<file path="src/rtl/version_frame_tx.sv">
`default_nettype none

// +--------------------------------------------------------------------------+
// | version_pkg                                                              |
// | Build-identification constants used as default field values by          |
// | version_frame_tx. A build flow overwrites these per bitstream.           |
// | Revision: 1.0  initial release                                           |
// +--------------------------------------------------------------------------+
package version_pkg;
  localparam logic [7:0]  C_VERSION_MAJOR  = 8'd1;
  localparam logic [7:0]  C_VERSION_MINOR  = 8'd0;
  localparam logic [7:0]  C_VERSION_PATCH  = 8'd0;
  localparam logic [7:0]  C_VERSION_BUILD  = 8'd1;
  localparam logic [15:0] C_VERSION_YEAR   = 16'h2025;
  localparam logic [7:0]  C_VERSION_MONTH  = 8'h01;
  localparam logic [7:0]  C_VERSION_DAY    = 8'h01;
  localparam logic [7:0]  C_VERSION_HOUR   = 8'h00;
  localparam logic [7:0]  C_VERSION_MINUTE = 8'h00;
  localparam logic [7:0]  C_VERSION_SECOND = 8'h00;
endpackage

// +--------------------------------------------------------------------------+
// | version_frame_tx                                                         |
// | Emits the build-identification constants as a 13-byte framed,           |
// | XOR-checksummed stream on an AXI4-Stream-style byte port. A frame is     |
// | sent on request or on a periodic timer.                                  |
// | Frame: SYNC MAJ MIN PAT BLD YEARhi YEARlo MON DAY HR MIN SEC CHK         |
// | Revision: 1.0  initial release                                           |
// +--------------------------------------------------------------------------+
// | Ports                                                                    |
// |   clk          in   1   clock                                            |
// |   rst_n        in   1   synchronous active-low reset                     |
// |   req          in   1   single-cycle request for one frame               |
// |   m_tdata      out  8   frame byte                                       |
// |   m_tvalid     out  1   byte valid                                       |
// |   m_tready     in   1   downstream accept                                |
// |   m_tlast      out  1   high on the checksum byte                        |
// |   busy         out  1   frame in progress or pending                     |
// |   frame_count  out  16  completed frames (wraps)                         |
// +--------------------------------------------------------------------------+
module version_frame_tx #(
  parameter logic [7:0]  SYNC_BYTE     = 8'hA5,
  parameter logic [31:0] PERIOD_CYCLES = 32'd0,
  parameter logic [7:0]  VER_MAJOR     = version_pkg::C_VERSION_MAJOR,
  parameter logic [7:0]  VER_MINOR     = version_pkg::C_VERSION_MINOR,
  parameter logic [7:0]  VER_PATCH     = version_pkg::C_VERSION_PATCH,
  parameter logic [7:0]  VER_BUILD     = version_pkg::C_VERSION_BUILD,
  parameter logic [15:0] VER_YEAR      = version_pkg::C_VERSION_YEAR,
  parameter logic [7:0]  VER_MONTH     = version_pkg::C_VERSION_MONTH,
  parameter logic [7:0]  VER_DAY       = version_pkg::C_VERSION_DAY,
  parameter logic [7:0]  VER_HOUR      = version_pkg::C_VERSION_HOUR,
  parameter logic [7:0]  VER_MINUTE    = version_pkg::C_VERSION_MINUTE,
  parameter logic [7:0]  VER_SECOND    = version_pkg::C_VERSION_SECOND
) (
  input  logic        clk,
  input  logic        rst_n,
  input  logic        req,
  output logic [7:0]  m_tdata,
  output logic        m_tvalid,
  input  logic        m_tready,
  output logic        m_tlast,
  output logic        busy,
  output logic [15:0] frame_count
);

  localparam logic [0:0] ST_IDLE  = 1'b0;
  localparam logic [0:0] ST_SEND  = 1'b1;
  localparam logic [3:0] LAST_IDX = 4'd12;

  logic [0:0]  state_q,       state_d;
  logic [3:0]  index_q,       index_d;
  logic [7:0]  chk_q,         chk_d;
  logic        pending_q,     pending_d;
  logic [31:0] timer_q,       timer_d;
  logic [15:0] frame_count_q, frame_count_d;
  logic        tvalid_q,      tvalid_d;
  logic        tlast_q,       tlast_d;
  logic [7:0]  tdata_q,       tdata_d;

  logic        timer_expiry;
  logic        trigger;
  logic        xfer;
  logic [3:0]  next_index;
  logic [7:0]  chk_next;

  // Field bytes 0..11. The checksum byte is not in this table; it comes
  // from the running XOR accumulated while the fields are issued.
  function automatic logic [7:0] field_byte(input logic [3:0] idx);
    logic [7:0] b;
    case (idx)
      4'd0:    b = SYNC_BYTE;
      4'd1:    b = VER_MAJOR;
      4'd2:    b = VER_MINOR;
      4'd3:    b = VER_PATCH;
      4'd4:    b = VER_BUILD;
      4'd5:    b = VER_YEAR[15:8];
      4'd6:    b = VER_YEAR[7:0];
      4'd7:    b = VER_MONTH;
      4'd8:    b = VER_DAY;
      4'd9:    b = VER_HOUR;
      4'd10:   b = VER_MINUTE;
      4'd11:   b = VER_SECOND;
      default: b = 8'h00;
    endcase
    return b;
  endfunction

  // Free-running period timer. With PERIOD_CYCLES == 0 it is parked at zero
  // and never expires; the guard also keeps PERIOD_CYCLES-1 from wrapping.
  always_comb begin
    timer_expiry = (PERIOD_CYCLES != 32'd0) && (timer_q == PERIOD_CYCLES - 32'd1);
    if ((PERIOD_CYCLES == 32'd0) || timer_expiry) begin
      timer_d = 32'd0;
    end else begin
      timer_d = timer_q + 32'd1;
    end
  end

  always_comb begin
    state_d       = state_q;
    index_d       = index_q;
    chk_d         = chk_q;
    pending_d     = pending_q;
    frame_count_d = frame_count_q;
    tvalid_d      = tvalid_q;
    tlast_d       = tlast_q;
    tdata_d       = tdata_q;

    // req and timer expiry in the same cycle merge into one trigger.
    trigger    = req | timer_expiry;
    xfer       = tvalid_q & m_tready;
    next_index = index_q + 4'd1;
    // The byte currently on the bus is folded into the checksum as it is
    // accepted; the sync byte (index 0) is excluded.
    chk_next   = (index_q == 4'd0) ? chk_q : (chk_q ^ tdata_q);

    case (state_q)
      ST_IDLE: begin
        if (trigger) begin
          state_d  = ST_SEND;
          index_d  = 4'd0;
          chk_d    = 8'h00;
          tvalid_d = 1'b1;
          tlast_d  = 1'b0;
          tdata_d  = SYNC_BYTE;
        end
      end

      ST_SEND: begin
        // One-deep: any number of triggers during a frame collapse to one.
        if (trigger) begin
          pending_d = 1'b1;
        end
        if (xfer) begin
          if (index_q == LAST_IDX) begin
            frame_count_d = frame_count_q + 16'd1;
            index_d       = 4'd0;
            chk_d         = 8'h00;
            tlast_d       = 1'b0;
            // A trigger coinciding with the checksum transfer counts as
            // pending, so the next frame follows with no idle bubble.
            if (pending_q || trigger) begin
              pending_d = 1'b0;
              tdata_d   = SYNC_BYTE;
            end else begin
              state_d   = ST_IDLE;
              tvalid_d  = 1'b0;
              tdata_d   = 8'h00;
            end
          end else begin
            index_d = next_index;
            chk_d   = chk_next;
            if (next_index == LAST_IDX) begin
              tdata_d = chk_next;
              tlast_d = 1'b1;
            end else begin
              tdata_d = field_byte(next_index);
              tlast_d = 1'b0;
            end
          end
        end
      end

      default: begin
        state_d   = ST_IDLE;
        index_d   = 4'd0;
        chk_d     = 8'h00;
        pending_d = 1'b0;
        tvalid_d  = 1'b0;
        tlast_d   = 1'b0;
        tdata_d   = 8'h00;
      end
    endcase
  end

  always_ff @(posedge clk) begin
    if (!rst_n) begin
      state_q       <= ST_IDLE;
      index_q       <= 4'd0;
      chk_q         <= 8'h00;
      pending_q     <= 1'b0;
      timer_q       <= 32'd0;
      frame_count_q <= 16'd0;
      tvalid_q      <= 1'b0;
      tlast_q       <= 1'b0;
      tdata_q       <= 8'h00;
    end else begin
      state_q       <= state_d;
      index_q       <= index_d;
      chk_q         <= chk_d;
      pending_q     <= pending_d;
      timer_q       <= timer_d;
      frame_count_q <= frame_count_d;
      tvalid_q      <= tvalid_d;
      tlast_q       <= tlast_d;
      tdata_q       <= tdata_d;
    end
  end

  assign m_tdata     = tdata_q;
  assign m_tvalid    = tvalid_q;
  assign m_tlast     = tlast_q;
  assign busy        = (state_q == ST_SEND) | pending_q;
  assign frame_count = frame_count_q;

endmodule

`default_nettype wire

</file>
<file path="config.mk">
export PLATFORM = ihp-sg13g2
export DESIGN_NAME = version_frame_tx
export DESIGN_NICKNAME = d
export VERILOG_FILES = /design/src/rtl/version_frame_tx.sv
export SDC_FILE = /design/constraint.sdc
export NUM_CORES = 1
export LEC_CHECK = 0
export BUFFER_PORTS_ARGS = -buffer_cell sg13g2_buf_2
export CAP_MARGIN = 20
export CORE_UTILIZATION = 58
export DETAILED_ROUTE_END_ITERATION = 10
export GPL_ROUTABILITY_DRIVEN = 0
export GPL_TIMING_DRIVEN = 0
export HOLD_SLACK_MARGIN = 0.06
export PLACE_DENSITY_LB_ADDON = 0.2
export SLEW_MARGIN = 5
export SYNTH_ARGS = -nofsm -noshare
export SYNTH_HDL_FRONTEND = slang
export SYNTH_SLANG_ARGS = --single-unit
</file>
<file path="constraint.sdc">
create_clock -name clk -period 1.3 [get_ports clk]
set_clock_uncertainty 0.1 [all_clocks]
set_input_delay 0.26 -clock clk [delete_from_list [all_inputs] [get_ports clk]]
set_output_delay 0.26 -clock clk [all_outputs]
set_load 0.02 [all_outputs]
</file>
==> summary.txt, run 1 <==
First-pass GRT wire length -> 12.91 mm
Clock buffer depth -> 2
Max-fanout violation count -> 0
Worst Reg-to-Reg Cells -> 6
CP cell instances -> buf_2 -> buf_4 -> or2_1 -> o21ai_1 -> a221oi_1 -> nor4_1
Library cells used by synthesis -> 34
Post-layout min period -> 1294 ps
Vias in the first global route -> 2165
Crit-path leading delay family -> compound AO/OA/AOI/OAI gates
Tapcells -> 0
Fmax -> 772.8 MHz
Antenna Violating Nets Remaining -> 0
CP required -> 1280 ps
Maximum VDD drop -> 0.005081 V
CTS root buf -> buf_4
Hold Crit Start -> req
Die area -> 14420 um^2
TritonCTS clock tree -> done
Final Hold Fails -> 0
Core Region -> 7025 um^2
Max-Cap Viols -> 0
Max incr delay on CP -> 210 ps
H-tree levels -> 3
Sequential Area -> 1969 um^2
Min-Delay Path Class -> in2reg
PnR worst setup slack -> 5.985 ps
Status -> finished clean
Crit Reg-Reg Startpoint -> index_q[0]
Die Height -> 120.1 um
Dpl cell area -> 4872 um^2
Vias/cell -> 5.960
PD cells -> 442.0 nW/um^2
Register clock-pin slew on the reported worst setup and hold paths -> 50 ps
Worst Max-Slew Pin Slew -> 218.0 ps
Num rows -> 22
CTS buffer count -> 9
Initial Util -> 59.79%
DRT iter0 DRCs -> 126
Hold endpoint -> state_q
Post-synthesis register bit count -> 40
Mapped Area -> 4200 um^2
Clock Sinks -> 40
Crit path DAT -> 1270 ps
Crit end category -> register
Clock Latency Late Sink -> 230 ps
Slowest CP cell -> dfrbpq_1
Overflow after GRT -> 0
Flop2flop setup slack -> 6 ps
Synth Warn # -> 1
Layout Area Growth over Synthesis -> 28.60%
Die X -> 120.1 um
Critical path buffers and inverters -> 2
1st-pass router iterations -> 6
Wire per inst -> 22.02 um
Setup WS pre-CTS -> -591.6 ps
Initial antenna violation count -> 0
Count of input and output buffers -> 30
Kind of critical path -> reg2reg
Part of the cycle the worst path needs -> 99.54%
Largest net degree at the start of global routing -> 9
Worst Hold Path Cells -> 3
Inserted Diodes -> 0
Nets -> 385
Worst rel slew slack -> 91.31%
Worst setup SP type -> register
Endpoints failing setup -> 0
Final instance area -> 5401 um^2
IO Pins -> 31
Routed via count -> 2259
Max Fanout on Critical Path -> 8
RSZ-0062 raised after global routing -> yes
Post-Syn Instances -> 267
Share of layout cells above drive strength 1 -> 24.27%
Layout filler cell count -> 317
GRT Overall Usage -> 7.984%
R2r endpoint -> m_tdata[7]
Detailed placement HPWL -> 5.831 mm
Post-Syn Area per Cell -> 15.73 um^2
Remaining DRCs -> 0
Multi-input logic area -> 2014 um^2
Register area share after synthesis -> 46.65%
Leak -> 133.6 nW
Routed wire length -> 8.345 mm
Max Transition Viols Final -> 0
-- where the power goes --
part	switching [mW]	internal, mW
Clock	0.276	0.254
Combinational	0.0954	0.0652
Sequential	0.0143	1.68
Total	0.386	2.00
-- repair_timing --
action	in CTS	in global routing
pin swaps	6	16
setup endpoints to repair	39	32
setup buffers	11	9
hold buffers	0	0
gates resized for setup	36	18
-- layout make-up --
type / instances / area share (%)
Multi-Input combinational cell: 194 / 37.29
Sequential cell: 40 / 36.45
Timing Repair Buffer: 66 / 13.34
Tie cell: 40 / 5.375
Buffer: 14 / 3.527
Clock buffer: 9 / 2.419
Inverter: 16 / 1.612
-- metal layers --
metal | global-route usage [%] | wire length (um) | vias up
Metal3 | 11.06 | 3250 | 87
Metal4 | 0.1987 | 540 | 2
Metal5 | 0 | 1 | -
Metal1 | - | - | 1159
Metal2 | 22.05 | 4553 | 1011
-- worst register-to-register path, delay by kind of cell (launching register included) --
| kind | cells | stage delay [ps] |
|---|---|---|
| compound gates | 2 | 340 |
| buf+inv | 2 | 200 |
| flops | 1 | 210 |
| simple gates | 2 | 290 |
-- sequential cells by signal, indices dropped and copies added, names as in the netlist --
register,flops
frame_count,16
m_tvalid,1
pending_q,1
m_tlast,1
state_q,1
index_q,4
chk_q,8
m_tdata,8
-- cell usage after synthesis, drive strengths merged --
cell    count  share of area, %
a21oi      29               6.4
a221oi      6               2.1
a22oi       1              0.26
and2        6               1.3
and3        4               1.2
buf        16               4.6
dfrbpq     40                47
inv        16               2.1
mux2        8               3.5
nand2      15               2.6
nand2b      3              0.65
nand3       8               1.7
nand3b      2              0.60
nand4      12               3.1
nor2       31               5.4
nor2b       1              0.22
nor3        7               2.0
nor4        6               1.6
o21ai      32               6.9
or2         6               1.4
or3         7               2.2
or4         1              0.35
tiehi       1              0.17
xnor2       4               1.4
xor2        5               1.7
-- per-stage QoR --
stage	TNS [ps]	instances	hold WS, ps	util, %	total power [mW]
finish	0	379	155.8	76.89	2.387
global route	-61.40	379	151.3	76.89	2.461
CTS	0	372	147.4	75.03	2.382
detailed placement	-12540	352	201.8	69.34	1.850
global placement	-3847	336	199.1	67.69	1.840
floorplan	0	306	182.3	-	1.803
-- layout by cell type, fill, tap and decap left out, types with 4 or more instances in the layout --
cell	netlist	layout
tiehi	1	40
buf_2	7	39
dfrbpq_1	40	35
o21ai_1	32	32
a21oi_1	28	28
nor2_1	30	28
buf_4	2	20
buf_1	4	19
inv_1	16	16
nand2_1	15	15
nand4_1	12	12
buf_8	3	11
nand3_1	8	8
mux2_1	8	8
a221oi_1	6	6
or3_1	6	6
xor2_1	5	5
and2_1	6	5
dfrbpq_2	0	5
nor3_2	3	4
or2_1	4	4
xnor2_1	4	4
nor4_2	0	4
-- logic make-up after synthesis --
kind of cell	synth area share, %
AND/OR/NAND/NOR	24.32
XOR/XNOR	3.110
other	0.1728
AO/OA/AOI/OAI	15.64
buffers and inverters	6.652
flip-flops	46.65
multiplexers	3.456
-- worst max-delay path by stage --
stage / startpoint / to / cells after the start / slack, ps
2_1_floorplan: frame_count[5] / frame_count[13] / 5 / 50
3_3_place_gp: rst_n / index_q[1] / 6 / -200
3_5_place_dp: rst_n / index_q[0] / 10 / -590
4_1_cts: state_q / frame_count[15] / 8 / 0.4
5_1_grt: index_q[0] / m_tdata[7] / 6 / -20
6_report: index_q[0] / m_tdata[7] / 6 / 6
No activity file was read; power rests on OpenSTA's default activity.
==> run 2, diff against run 1 <==
==> constraint.sdc (replaced) <==
create_clock -name clk -period 1.35 [get_ports clk]
set_clock_uncertainty 0.1 [all_clocks]
set_input_delay 0.27 -clock clk [delete_from_list [all_inputs] [get_ports clk]]
set_output_delay 0.27 -clock clk [all_outputs]
set_load 0.05 [all_outputs]
==> summary.txt, run 2 (synthesis gave the netlist of run 1 again) <==
Multi-input logic area -> 2014 um^2 (unchanged)
Routed via count -> 2145 (-5.0%)
Hold Crit Start -> req
Crit Reg-Reg Startpoint -> index_q[1]
Layout Area Growth over Synthesis -> 26.44%
Sequential share of power -> 68.8% (-2.3 points)
Worst setup SP type -> register
Nets -> 373 (-3.1%)
Die X -> 120.1 um (unchanged)
Worst Max-Slew Pin Slew -> 219.8 ps (+1.797 ps)
PD cells -> 447.1 nW/um^2 (+1.2%)
Worst hold slack -> 171.9 ps (+16.06 ps)
Most common cell after layout, fill and taps aside -> buf_2
Crit end category -> register
Leak -> 136.7 nW (+2.3%)
H-tree levels -> 3 (unchanged)
Power Internal -> 1.981 mW (-1.0%)
P_sw -> 0.3936 mW (+2.1%)
Crit-path leading delay family -> buffers and inverters
Crit-path most repeated cell -> buf_8
Status -> finished clean
Max-Cap Viols -> 0 (unchanged)
Combinational fraction of design power -> 7.0% (+0.3 points)
Num rows -> 22 (unchanged)
IO Pins -> 31 (unchanged)
Clock Sinks -> 40 (unchanged)
Sw Ratio -> 16.57% (+0.42 points)
Overflow after GRT -> 0 (unchanged)
Min-Delay Path Class -> in2reg
Kind of critical path -> reg2reg
Max Fanout on Critical Path -> 8 (unchanged)
Final Hold Fails -> 0 (unchanged)
Count of input and output buffers -> 30 (unchanged)
Initial Util -> 59.79% (unchanged)
Clock Latency Late Sink -> 220 ps (about the same)
Detailed placement HPWL -> 5.904 mm (+1.3%)
Part of the power in the clock network -> 24.3% (+2.1 points)
Die Height -> 120.1 um (unchanged)
Max Transition Viols Final -> 0 (unchanged)
Register clock-pin slew on the reported worst setup and hold paths -> 50 ps (about the same)
Crit path DAT -> 1280 ps (about the same)
CP Depth -> 9 (+3)
Slowest CP cell -> or4_1
CP required -> 1350 ps (+70 ps)
Endpoints failing setup -> 0 (unchanged)
Critical path buffers and inverters -> 5 (+3)
First-pass GRT wire length -> 13.02 mm (+0.89%)
Fmax -> 779.5 MHz (+0.87%)
Tapcells -> 0 (unchanged)
Initial antenna violation count -> 0 (unchanged)
GRT Overall Usage -> 8.113% (+0.13 points)
Post-layout min period -> 1283 ps (-11.13 ps)
Part of the cycle the worst path needs -> 95.03% (-4.5 points)
DRT iter0 DRCs -> 166 (+32%)
Worst Reg-to-Reg Cells -> 9 (+3)
Largest net degree at the start of global routing -> 9 (unchanged)
CP Launch Point -> index_q[1]
Worst Hold Path Cells -> 3 (unchanged)
Remaining DRCs -> 0 (unchanged)
CP cell instances -> buf_2 -> buf_8 -> or4_1 -> buf_8 -> buf_8 -> buf_8 -> nand3_1 -> a21oi_1 -> nor2_1
Sequential Area -> 1970 um^2 (about the same)
Share of layout cells above drive strength 1 -> 24.60% (+0.32 points)
Vias/cell -> 5.735 (-3.8%)
CTS root buf -> buf_4
TritonCTS clock tree -> done
Wire per inst -> 21.56 um (-2.1%)
Die area -> 14420 um^2 (unchanged)
Clock buffer depth -> 2 (unchanged)
Power Total -> 2.375 mW (-0.53%)
1st-pass router iterations -> 5 (-1)
Inserted Diodes -> 0 (unchanged)
Layout filler cell count -> 325 (+2.5%)
Worst rel slew slack -> 91.23% (about the same)
Max-fanout violation count -> 0 (unchanged)
Most frequent cells in the layout -> buf_2, tiehi, dfrbpq_1, o21ai_1, nor2_1
Core Region -> 7025 um^2 (unchanged)
CTS buffer count -> 9 (unchanged)
Largest register FFs -> 16 (unchanged)
Max incr delay on CP -> 250 ps (+40 ps)
Antenna Violating Nets Remaining -> 0 (unchanged)
Routed wire length -> 8.062 mm (-3.4%)
Maximum VDD drop -> 0.003688 V (-27%)
Vias in the first global route -> 2108 (-2.6%)
run 2: cell count changes in the layout (fill, tap and decap cells not counted):
cell,change
buf_1,-4
buf_2,+4
buf_4,-2
buf_8,-3
dfrbpq_1,-1
dfrbpq_2,+1
nand2_1,-1
nand2_2,+1
nor2_1,+1
nor2_2,-1
run 2: final timing paths:
| check | to | slack, ps |
|---|---|---|
| hold / removal | state_q | 170 |
| hold reg to reg | chk_q[5] | 220 |
| setup / recovery | m_tdata[4] | 70 |
| setup reg to reg | m_tdata[4] | 70 |
run 2: per-layer routing:
metal / wire length [um] / up-vias / track usage, %
Metal1: - / 1141 / -
Metal2: 4513 / 939 / 22.15
Metal3: 3128 / 65 / 11.56
Metal4: 420 / 0 / 0.03311
Metal5: 0 / - / 0
run 2: stage by stage:
step | TNS [ps] | setup WS, ps | area (um^2) | std cells | utilization, %
after detailed placement | -11490 | -519.3 | 4879 | 352 | 69.45
after floorplan | 0 | 13.76 | 4491 | 306 | -
after CTS | 0 | 3.576 | 5245 | 375 | 74.66
after global placement | -2832 | -157.2 | 4763 | 336 | 67.79
after global routing | -0.03231 | -0.03231 | 5311 | 374 | 75.59
final | 0 | 67.12 | 5311 | 374 | 75.59
run 2: worst reg2reg max path: cells and delay by family, from the launching register on:
family	cells	stage delay (ps)
buffers and inverters	5	460
and+or+nand+nor	3	360
AOI/OAI and AO/OA	1	60
DFF	1	190
run 2: layout make-up:
class,instances,share of cell area (%)
tie,40,5.466
buffer,14,3.348
sequential,40,37.10
multi-input combinational,194,37.92
clock buffer,16,3.416
inverter,16,1.640
timing repair buffer,54,11.10
run 2: power groups by stage:
stage               Combinational (mW)  Clock (mW)  Sequential [mW]
finish                           0.165       0.576             1.63
global route                     0.181       0.640             1.63
CTS                              0.157       0.591             1.63
detailed placement               0.146           0             1.65
global placement                 0.138           0             1.65
floorplan                       0.0826           0             1.67
run 2: repair_timing:
action                                  CTS  global route
pin swaps                                 3             6
endpoints found under the setup margin   32            29
setup buffers                             7             1
resized for setup                        26            17
hold buffers                              0             0
